File: config.mk
export PLATFORM = asap7
export DESIGN_NAME = uart_rx_flat
export DESIGN_NICKNAME = d
export VERILOG_FILES = /design/src/rtl/uart_rx_if.sv /design/src/rtl/uart_rx.sv /design/src/flat_wrapper.sv
export SDC_FILE = /design/constraint.sdc
export NUM_CORES = 1
export LEC_CHECK = 0
export ABC_AREA = 1
export BUFFER_PORTS_ARGS = -buffer_cell BUFx2_ASAP7_75t_R
export CORE_MARGIN = 2
export CORE_UTILIZATION = 40
export CORNER = WC
export CTS_BUF_LIST = BUFx8_ASAP7_75t_R
export DETAILED_ROUTE_END_ITERATION = 10
export GPL_TIMING_DRIVEN = 0
export MAX_ROUTING_LAYER = M5
export PLACE_DENSITY = 0.62
export SYNTH_ARGS = -nofsm -noshare
export SYNTH_HDL_FRONTEND = slang
export SYNTH_SLANG_ARGS = --single-unit
File: constraint.sdc
# times in ps, capacitances in fF
create_clock -name clk -period 570 [get_ports clk]
set_clock_uncertainty 5 [all_clocks]
set_input_delay 57 -clock clk [delete_from_list [all_inputs] [get_ports clk]]
set_output_delay 57 -clock clk [all_outputs]
set_load 2 [all_outputs]
File: src/rtl/uart_rx_if.sv
// uart_rx_if: receiver bus; master drives rx and s_tick, slave (the receiver) returns dout, rx_done_tick, frame_err, busy
interface uart_rx_if #(parameter int DBIT = 8);
  logic rx;
  logic s_tick;
  logic [DBIT-1:0] dout;
  logic rx_done_tick;
  logic frame_err;
  logic busy;
  modport master (output rx, s_tick, input dout, rx_done_tick, frame_err, busy);
  modport slave (input rx, s_tick, output dout, rx_done_tick, frame_err, busy);
endinterface

File: src/rtl/uart_rx.sv
// uart_rx: 16x-oversampled UART receiver; ports clk, reset (sync, active-high), bus (rx, s_tick in; dout, rx_done_tick, frame_err, busy out)
module uart_rx #(
  parameter int DBIT = 8,
  parameter int SB_TICK = 16,
  parameter int OVS = 16
) (
  input logic clk,
  input logic reset,
  uart_rx_if.slave bus
);
  localparam int SW = $clog2(OVS > SB_TICK ? OVS : SB_TICK);
  localparam int NW = $clog2(DBIT);
  typedef enum logic [1:0] {IDLE, START, DATA, STOP} state_t;
  state_t state, state_n;
  logic rx_m, rx_s;
  logic [SW-1:0] s, s_n;
  logic [NW-1:0] n, n_n;
  logic [DBIT-1:0] shift, shift_n, dout, dout_n;
  logic done, done_n, ferr, ferr_n;
  always_ff @(posedge clk) begin
    if (reset) begin
      rx_m <= 1'b1;
      rx_s <= 1'b1;
      state <= IDLE;
      s <= '0;
      n <= '0;
      shift <= '0;
      dout <= '0;
      ferr <= 1'b0;
      done <= 1'b0;
    end else begin
      rx_m <= bus.rx;
      rx_s <= rx_m;
      state <= state_n;
      s <= s_n;
      n <= n_n;
      shift <= shift_n;
      dout <= dout_n;
      ferr <= ferr_n;
      done <= done_n;
    end
  end
  always_comb begin
    state_n = state;
    s_n = s;
    n_n = n;
    shift_n = shift;
    dout_n = dout;
    ferr_n = ferr;
    done_n = 1'b0;
    case (state)
      IDLE:
        if (!rx_s) begin
          state_n = START;
          s_n = '0;
        end
      START:
        if (bus.s_tick) begin
          if (s == SW'(OVS / 2 - 1)) begin
            state_n = rx_s ? IDLE : DATA;
            s_n = '0;
            n_n = '0;
          end else s_n = s + 1'b1;
        end
      DATA:
        if (bus.s_tick) begin
          if (s == SW'(OVS - 1)) begin
            s_n = '0;
            shift_n = {rx_s, shift[DBIT-1:1]};
            state_n = (n == NW'(DBIT - 1)) ? STOP : DATA;
            n_n = (n == NW'(DBIT - 1)) ? n : n + 1'b1;
          end else s_n = s + 1'b1;
        end
      STOP:
        if (bus.s_tick) begin
          if (s == SW'(SB_TICK - 1)) begin
            state_n = IDLE;
            dout_n = shift;
            ferr_n = ~rx_s;
            done_n = 1'b1;
          end else s_n = s + 1'b1;
        end
      default: state_n = IDLE;
    endcase
  end
  always_comb begin
    bus.busy = (state != IDLE);
    bus.dout = dout;
    bus.frame_err = ferr;
    bus.rx_done_tick = done;
  end
endmodule

File: src/flat_wrapper.sv
// flat-port wrapper written by rule: the top's interface ports become plain ports
module uart_rx_flat 
#(
  parameter int DBIT = 8,
  parameter int SB_TICK = 16,
  parameter int OVS = 16
)
  (clk, reset, bus_rx, bus_s_tick, bus_dout, bus_rx_done_tick, bus_frame_err, bus_busy);
  uart_rx_if #(.DBIT(DBIT)) bus_i ();
  input logic clk;
  input logic reset;
  input wire logic [$bits(bus_i.rx)-1:0] bus_rx;
  input wire logic [$bits(bus_i.s_tick)-1:0] bus_s_tick;
  output wire logic [$bits(bus_i.dout)-1:0] bus_dout;
  output wire logic [$bits(bus_i.rx_done_tick)-1:0] bus_rx_done_tick;
  output wire logic [$bits(bus_i.frame_err)-1:0] bus_frame_err;
  output wire logic [$bits(bus_i.busy)-1:0] bus_busy;
  assign bus_i.rx = bus_rx;
  assign bus_i.s_tick = bus_s_tick;
  assign bus_dout = bus_i.dout;
  assign bus_rx_done_tick = bus_i.rx_done_tick;
  assign bus_frame_err = bus_i.frame_err;
  assign bus_busy = bus_i.busy;
  uart_rx #(.DBIT(DBIT), .SB_TICK(SB_TICK), .OVS(OVS)) u_core (.clk(clk), .reset(reset), .bus(bus_i));
endmodule
After elaboration in Yosys (flattened, before gate mapping)
Cells that the tools add are included.
{"block": "op_classes", "n_eq_ne": 15, "n_reduce_logical": 9, "n_bitwise": 3, "n_addsub": 2, "n_mux": 25}
{"op": "4-bit two-way mux", "n": 7}
{"op": "2-bit two-way mux", "n": 8}
{"op": "4-bit case mux with 4 select lines", "n": 1}
{"op": "3-bit two-way mux", "n": 5}
{"op": "2-bit inequality test (second input constant)", "n": 6}
{"op": "2-bit case mux with 4 select lines", "n": 1}
{"op": "7-bit AND reduction", "n": 1}
{"op": "2-bit by 1-bit inequality test with 1-bit output (second input constant)", "n": 3}
{"op": "3-bit case mux with 2 select lines", "n": 1}
{"op": "3-bit AND reduction", "n": 2}
{"op": "6-bit AND reduction", "n": 1}
{"op": "5-bit AND reduction", "n": 1}
{"op": "4-bit by 1-bit adder with 4-bit output (second input constant)", "n": 1}
{"op": "2-bit equality test (second input constant)", "n": 2}
{"op": "4-bit by 3-bit equality test with 1-bit output (second input constant)", "n": 1}
{"op": "4-bit equality test (second input constant)", "n": 1}
{"op": "2-bit nonzero test", "n": 2}
{"op": "3-bit by 1-bit adder with 3-bit output (second input constant)", "n": 1}
{"op": "3-bit equality test (second input constant)", "n": 1}
{"op": "1-bit inverter", "n": 3}
{"op": "3-bit OR reduction", "n": 1}
{"op": "2-bit by 1-bit equality test with 1-bit output (second input constant)", "n": 1}
{"op": "2-bit zero test", "n": 1}
{"op": "1-bit two-way mux", "n": 2}
{"block": "totals", "output_inout_bits": 11, "in_bits": 4, "regBits": 29, "wordCells": 63}

Depth between registers and ports, before layout
Gate-level depths: netlist (run 1).
{"block": "depth", "word_depth": 5, "depth_mapped": 7, "mapped_depth_nobuf": 6}

Worst setup path after synthesis (run 1)
No wires, ideal clock.
{"block": "synth_timing", "path_kind": "register to register", "start": "register u_core.state[0]", "end": "register u_core.ferr, in the netlist u_core.bus.frame_err", "n_path_buf": 1, "stages_incl_launch_ff": 7, "required_ps": 536.5, "slack_ps": 188.4, "setup_time_ps": 28.5, "arrival_time_ps": 348.2, "synth_period_minus_slack_ps": 381.6, "path_cell_list": "DFFHQNx1 > INVx3 > NAND2x2 > NOR2x2 > NAND2x2 > BUFx6f > OA21x2"}
{"block": "synth_via", "elab_chain_cells": 2}
{"element": "from (decl)", "line": "uart_rx.sv:14", "source": "state_t state, state_n;"}
{"element": "from (signal assigned)", "line": "uart_rx.sv:34", "source": "state <= state_n;"}
{"element": "2-bit equality test", "line": "uart_rx.sv:51", "source": "case (state)"}
{"element": "3-bit AND reduction (no source line)"}
{"element": "to (signal assigned)", "line": "uart_rx.sv:39", "source": "ferr <= ferr_n;"}
{"element": "to (decl)", "line": "uart_rx.sv:19", "source": "logic done, done_n, ferr, ferr_n;"}
No other way between the ends.
A chain may end at the register's enable or synchronous reset.

Worst setup path after layout (run 1)
{"block": "layout_timing", "start": "register u_core.state[1]", "end": "register u_core.shift[6]"}
{"block": "layout_via", "elab_chain_cells": 2}
{"element": "2-bit equality test", "line": "uart_rx.sv:51"}
{"element": "3-bit AND reduction (no source line)"}
{"element": "to (signal assigned)", "line": "uart_rx.sv:37", "source": "shift <= shift_n;"}
{"element": "to (decl)", "line": "uart_rx.sv:18", "source": "logic [DBIT-1:0] shift, shift_n, dout, dout_n;"}
No other way between the ends.

==> flow_metrics.py, run 1 <==
metrics = {
    "logic_synthesis": {
        "synth.top_cells.by_count": "29 x DFFHQNx1, 28 x AOI21x1, 28 x INVx1",
        "synth_top_area_share_pct": 36.2,
        "ys_top_cells_by_area": "DFFHQNx1 36%, AOI21x1 14%, OAI21x1 6.0%",
        "async_reset_ff_share_pct": 0,
        "synth_nets": 190,
        "synth_top_cell_by_area": "DFFHQNx1",
        "synth.most_common_cell": "DFFHQNx1",
        "synth_area_sq_um": 23.4,
        "avgSynthCellArea_sq_um": 0.126,
        "yosys_warnings": 1,
        "synthCells": 186,
        "ys_seq_area_share_pct": 36.2,
        "ys_seq_elements": 29,
        "ys_types": 22,
        "synth_ff_type": "DFFHQNx1",
    },
    "pwr": {
        "finalPower_uw": 116,
        "ir_worst_vdd_v": 0.00118,
        "p_per_area_mw_per_mm2": 4300,
        "power.static_leakage_nw": 349,
    },
    "critical_path": {
        "r2r-end": "u_core.shift[6]",
        "required_ps": 611,
        "r2r_setup_slack_ps": 166,
        "r2r.worst_path.cells": 6,
        "worstPathArrival_ps": 445,
        "critical_path_class": "reg -> reg",
        "reg2reg_from": "u_core.state[1]",
        "path_max_fanout": 9,
        "crit_buf_inv": 2,
        "cpPeakStageDelay_ps": 117,
        "endpoint_kind": "register",
        "cp_top_family": "simple AND/OR/NAND/NOR gates",
        "cp_cell_sequence": "INVx3 > NAND2x2 > NOR2x2 > INVx2 > OR3x1 > AND3x1",
        "slowest_stage": "DFFHQNx1",
        "start_kind": "register",
    },
    "global_routing": {
        "grt_pass1_wl_um": 645,
        "track_usage_pct": 4.75,
        "overflow": 0,
        "grt_pass1_vias": 1464,
        "grt_max_degree": 11,
    },
    "sta": {
        "period_needed_ps": 404,
        "final_hold_viol_count": 0,
        "setup_viol": 0,
        "fin_setup_tns_ps": 0,
        "rsz0062_at_grt": "no",
        "relSlewSlack_pct": 63.7,
        "finalCritPeriodShare_pct": 70.9,
        "fmax_mhz": 2470,
        "final_max_slew_viol_count": 0,
        "tightest_slew_ps": 116,
    },
    "clocking": {
        "cts-htree-levels": 2,
        "clk_latency_ps": 65,
        "clk_pin_slew_ps": 20,
        "root_buffer": "BUFx8",
        "postCtsSetupRepairBufs": 0,
        "cts_resized": 0,
        "cts_buffers": 5,
        "cts.path.max_buffers": 2,
        "cts.sinks": 29,
        "cts_hold_buf": 0,
        "cts_tree": "built",
    },
    "final_layout": {
        "fin_nets": 210,
        "n_antenna_cell": 0,
        "area_growth_pct": 15.8,
        "finalInstanceArea_sq_um": 27.1,
        "drive_gt1_share_pct": 25.1,
        "nFillCells": 291,
    },
    "route": {
        "via_per_inst": 5.81,
        "wl_um": 380,
        "dr.pass1.iters": 3,
        "drc": 0,
        "route.vias.total": 1516,
        "detail-route-antenna-nets": 0,
        "drtIter0Drc": 18,
        "wl_per_cell_um": 1.46,
    },
    "floorplan": {
        "die_h_um": 11.6,
        "rows": 27,
        "initial_core_util_pct": 42.4,
        "dieWidth_um": 11.6,
        "die_area_sq_um": 136,
        "pin_count": 15,
        "core_area_sq_um": 55.1,
    },
    "hold_path": {
        "hold_path.class": "in -> reg",
        "hold_end": "u_core.rx_m",
        "min_from": "bus_rx",
        "hold_depth": 2,
    },
    "run_status": {
        "outcome": "finished clean",
    },
    "place": {
        "port-buffer-count": 13,
        "gp_congestion": 0.541,
        "hpwl_um": 305,
        "placed_cell_area_sq_um": 25.9,
    },
    "flow_run": {
        "maxCapViolCount": 0,
    },
}
==> area by class of cell <==
cell class              instances  area (sq um)  area share [%]
multi-input cells             119          12.7            47.1
flip-flops and latches         29          8.46            31.2
inverters                      33          1.63            6.03
well taps                      54          1.57            5.82
clock buffers                   6          1.05            3.88
repair buffers                 13         0.948            3.50
plain buffers                   5         0.539            1.99
clock inverters                 2         0.117           0.431
==> power breakdown <==
part | leakage [nW] | internal (mW) | total, mW | switching [mW]
clock network | 21.2 | 0.0286 | 0.0458 | 0.0172
logic | 254 | 0.00597 | 0.0200 | 0.0138
registers | 74.4 | 0.0488 | 0.0506 | 0.00165
==> per-layer routing <==
metal / track usage (%) / vias to the layer above / wire, um
M2: 7.88 / 811 / 161
M6: - / 0 / 0
M3: 6.96 / 51 / 179
M4: 1.79 / 11 / 30
M1: - / 643 / -
M5: 1.18 / 0 / 10
M7: - / - / 0
==> stage by stage <==
step                      hold WS (ps)  std cells  setup WS, ps  util (%)
after global routing              20.0        261           150      49.1
final                             22.0        261           166      49.1
after CTS                         21.6        261           165      49.1
after floorplan                   62.4        186           188         -
after global placement            64.1        253           167      47.0
after detailed placement          63.2        253           164      47.0
==> registers in the layout (all words and copies together) (netlist names) <==
name / cells
u_core.bus.dout: 8
u_core.state: 2
u_core.rx_s: 1
u_core.bus.frame_err: 1
u_core.bus.rx_done_tick: 1
u_core.shift: 8
u_core.n: 3
u_core.s: 4
u_core.rx_m: 1
==> layout by cell type (no fill, tap or decap) <==
cell	Yosys	final
AND2x4	1	1
AND3x1	10	10
AO21x1	11	11
AOI21x1	28	28
BUFx2	3	16
BUFx6f	1	1
BUFx8	1	7
DFFHQNx1	29	29
INVx1	28	29
INVx2	2	2
INVx3	2	3
INVx8	1	1
NAND2x1	11	11
NAND2x2	4	4
NAND3x1	6	6
NOR2x1	11	11
NOR2x2	4	4
OA21x2	9	9
OAI21x1	12	12
OR2x2	3	3
OR3x1	8	8
XNOR2x2	1	1
==> how the worst max path moves through the flow <==
stage | cells past startpoint | to | slack (ps) | start
final | 6 | u_core.shift[6] | 166 | u_core.state[1]
after global routing | 6 | u_core.shift[6] | 150 | u_core.state[1]
after CTS | 6 | u_core.shift[6] | 165 | u_core.state[1]
after detailed placement | 6 | u_core.bus.dout[7] | 164 | u_core.state[0]
after global placement | 6 | u_core.bus.frame_err | 167 | u_core.state[0]
after floorplan | 6 | u_core.bus.frame_err | 188 | u_core.state[0]
==> cell families after synthesis <==
| family | synth area share [%] |
|---|---|
| compound gates | 28.0 |
| xor+xnor | 0.686 |
| buf+inv | 9.30 |
| flops | 36.2 |
| simple gates | 25.8 |
Note: power is estimated with default switching activity, not from simulation.
==> run 2: changes to the inputs <==
- PLACE_DENSITY: 0.62 -> 0.64
- clock period: 570 -> 330 ps (I/O delays scaled with it)
==> flow_metrics.py, run 2 (synthesis gave the netlist of run 1 again) <==
metrics = {
    "clocking": {
        "cts_tree": "built",
        "clk_pin_slew_ps": 21,
        "clk_latency_ps": 66,
        "root_buffer": "BUFx8",
        "cts.sinks": 29,
        "cts-htree-levels": 2,
        "cts.path.max_buffers": 2,
        "cts_buffers": 5,
    },
    "route": {
        "dr.pass1.iters": 2,
        "top_layer": "M5",
        "routed-wl-m4_um": 31,
        "via_per_inst": 5.56,
        "drc": 0,
        "detail-route-antenna-nets": 0,
        "drtIter0Drc": 15,
        "wl_um": 405,
        "route.vias.total": 1645,
        "drt-m2-wl_um": 177,
        "wl_per_cell_um": 1.37,
        "wl_m3_um": 185,
    },
    "sta": {
        "final_max_slew_viol_count": 0,
        "period_needed_ps": 349,
        "relSlewSlack_pct": 68.4,
        "final_hold_viol_count": 0,
        "worst_slack_ps": -18.6,
        "tightest_slew_ps": 101,
        "rsz0062_at_grt": "yes",
        "fmax_mhz": 2870,
        "finalCritPeriodShare_pct": 106,
        "setup_viol": 26,
    },
    "hold_path": {
        "hold_path.class": "in -> reg",
        "hold_depth": 3,
        "hold_end": "u_core.rx_m",
        "min_from": "bus_rx",
    },
    "critical_path": {
        "critical_path_class": "reg -> reg",
        "worstPathArrival_ps": 392,
        "reg2reg_from": "u_core.state[0]",
        "cp_cell_sequence": "BUFx6f > INVx5 > NAND2x2 > NOR2x2 > NAND2x2 > BUFx6f > AOI21x1 > OA21x2",
        "r2r-end": "u_core.bus.dout[3]",
        "start_kind": "register",
        "path_max_fanout": 7,
        "r2r.worst_path.cells": 8,
        "endpoint_kind": "register",
        "r2r_setup_slack_ps": -19,
        "required_ps": 373,
        "cpPeakStageDelay_ps": 108,
        "slowest_stage": "DFFHQNx2",
    },
    "global_routing": {
        "track_usage_pct": 5.01,
        "grt_pass1_wl_um": 693,
        "grt_pass1_vias": 1546,
        "grt_max_degree": 11,
        "overflow": 0,
    },
    "floorplan": {
        "core_area_sq_um": 55.1,
        "rows": 27,
        "die_h_um": 11.6,
        "initial_core_util_pct": 42.4,
        "die_area_sq_um": 136,
        "pin_count": 15,
        "dieWidth_um": 11.6,
    },
    "pwr": {
        "ir_worst_vdd_v": 0.00223,
        "p_per_area_mw_per_mm2": 7240,
        "power.static_leakage_nw": 443,
    },
    "final_layout": {
        "final_common_cell": "BUFx2",
        "drive_gt1_share_pct": 38.8,
        "multi_input_comb_area_sq_um": 13.0,
        "final_cell_mix": "37 x BUFx2, 28 x INVx1, 28 x AOI21x1, 28 x DFFHQNx1, 12 x OAI21x1",
        "top_regs": "u_core.bus.dout (8), u_core.shift (8), u_core.s (4)",
        "nFillCells": 281,
        "instances_no_fill": 296,
        "ff_latch_area_sq_um": 8.47,
        "fin_nets": 245,
        "finalInstanceArea_sq_um": 30.6,
        "n_antenna_cell": 0,
        "area_growth_pct": 30.9,
    },
    "place": {
        "gp_congestion": 0.551,
        "placed_cell_area_sq_um": 25.9,
        "port-buffer-count": 13,
        "hpwl_um": 283,
        "placedCellCount": 253,
    },
    "run_status": {
        "violations": "negative setup slack",
        "outcome": "finished with violations",
    },
    "flow_run": {
        "maxCapViolCount": 0,
    },
}
==> run 2: cell count changes in the layout (fill, tap and decap cells not counted), moves of 5 or more <==
| cell | delta |
|---|---|
| BUFx6f | +5 |
| BUFx3 | +9 |
| NOR2x2 | +5 |
| NOR2x1 | -5 |
| BUFx2 | +21 |
==> run 2: through the flow <==
| step | utilization (%) | setup TNS (ps) | hold WS [ps] | worst slack [ps] | total power, mW |
|---|---|---|---|---|---|
| after global placement | 47.1 | -1773 | 62.4 | -81.4 | 0.125 |
| final | 55.5 | -281 | 23.4 | -18.6 | 0.221 |
| after CTS | 54.3 | -303 | 22.8 | -27.5 | 0.217 |
| after floorplan | - | -992 | 44.4 | -49.8 | 0.120 |
| after global routing | 55.5 | -546 | 23.5 | -25.8 | 0.228 |
| after detailed placement | 47.1 | -1693 | 63.4 | -78.2 | 0.125 |
==> run 2: timing repair <==
| action | CTS | global route |
|---|---|---|
| endpoints found under the hold margin | 1 | 0 |
| gates resized for setup | 18 | 2 |
| setup buffers | 27 | 8 |
| setup endpoints to repair | 28 | 28 |
| pin swaps | 13 | 9 |
| hold buffers | 1 | 0 |
==> run 2: how the worst max path moves through the flow <==
stage	startpoint	cells past startpoint	end	slack, ps
final	u_core.state[0]	8	u_core.bus.dout[3]	-19
after global routing	u_core.state[0]	8	u_core.bus.dout[3]	-26
after CTS	u_core.state[0]	7	u_core.s[0]	-27
after detailed placement	u_core.state[0]	6	u_core.bus.frame_err	-78
after global placement	u_core.state[0]	6	u_core.bus.frame_err	-81
after floorplan	u_core.state[0]	6	u_core.bus.frame_err	-50
==> run 2: power by group <==
| part | internal [mW] | leakage, nW | switching (mW) |
|---|---|---|---|
| clock | 0.0495 | 21.2 | 0.0301 |
| combinational | 0.0247 | 347 | 0.0305 |
| sequential | 0.0846 | 74.9 | 0.00171 |
==> run 2: layout make-up <==
type                       instances  share of cell area, %
multi-input combinational        119                   42.6
sequential                        29                   27.7
timing repair buffer              49                   13.5
inverter                          33                   5.62
tap                               54                   5.15
clock buffer                       6                   3.43
buffer                             4                   1.57
clock inverter                     2                  0.381
==> run 2: per-layer routing <==
layer | GRT usage [%] | vias up
M7 | - | -
M6 | - | 0
M5 | 1.18 | 0
M4 | 1.70 | 11
M3 | 6.91 | 60
M2 | 9.02 | 861
M1 | - | 713
==> run 2: critical path: cells and delay by family (launching register included) <==
kind,cells,cell delay [ps]
AOI/OAI and AO/OA,2,54
buffers and inverters,3,91
and+or+nand+nor,3,70
DFF,1,108
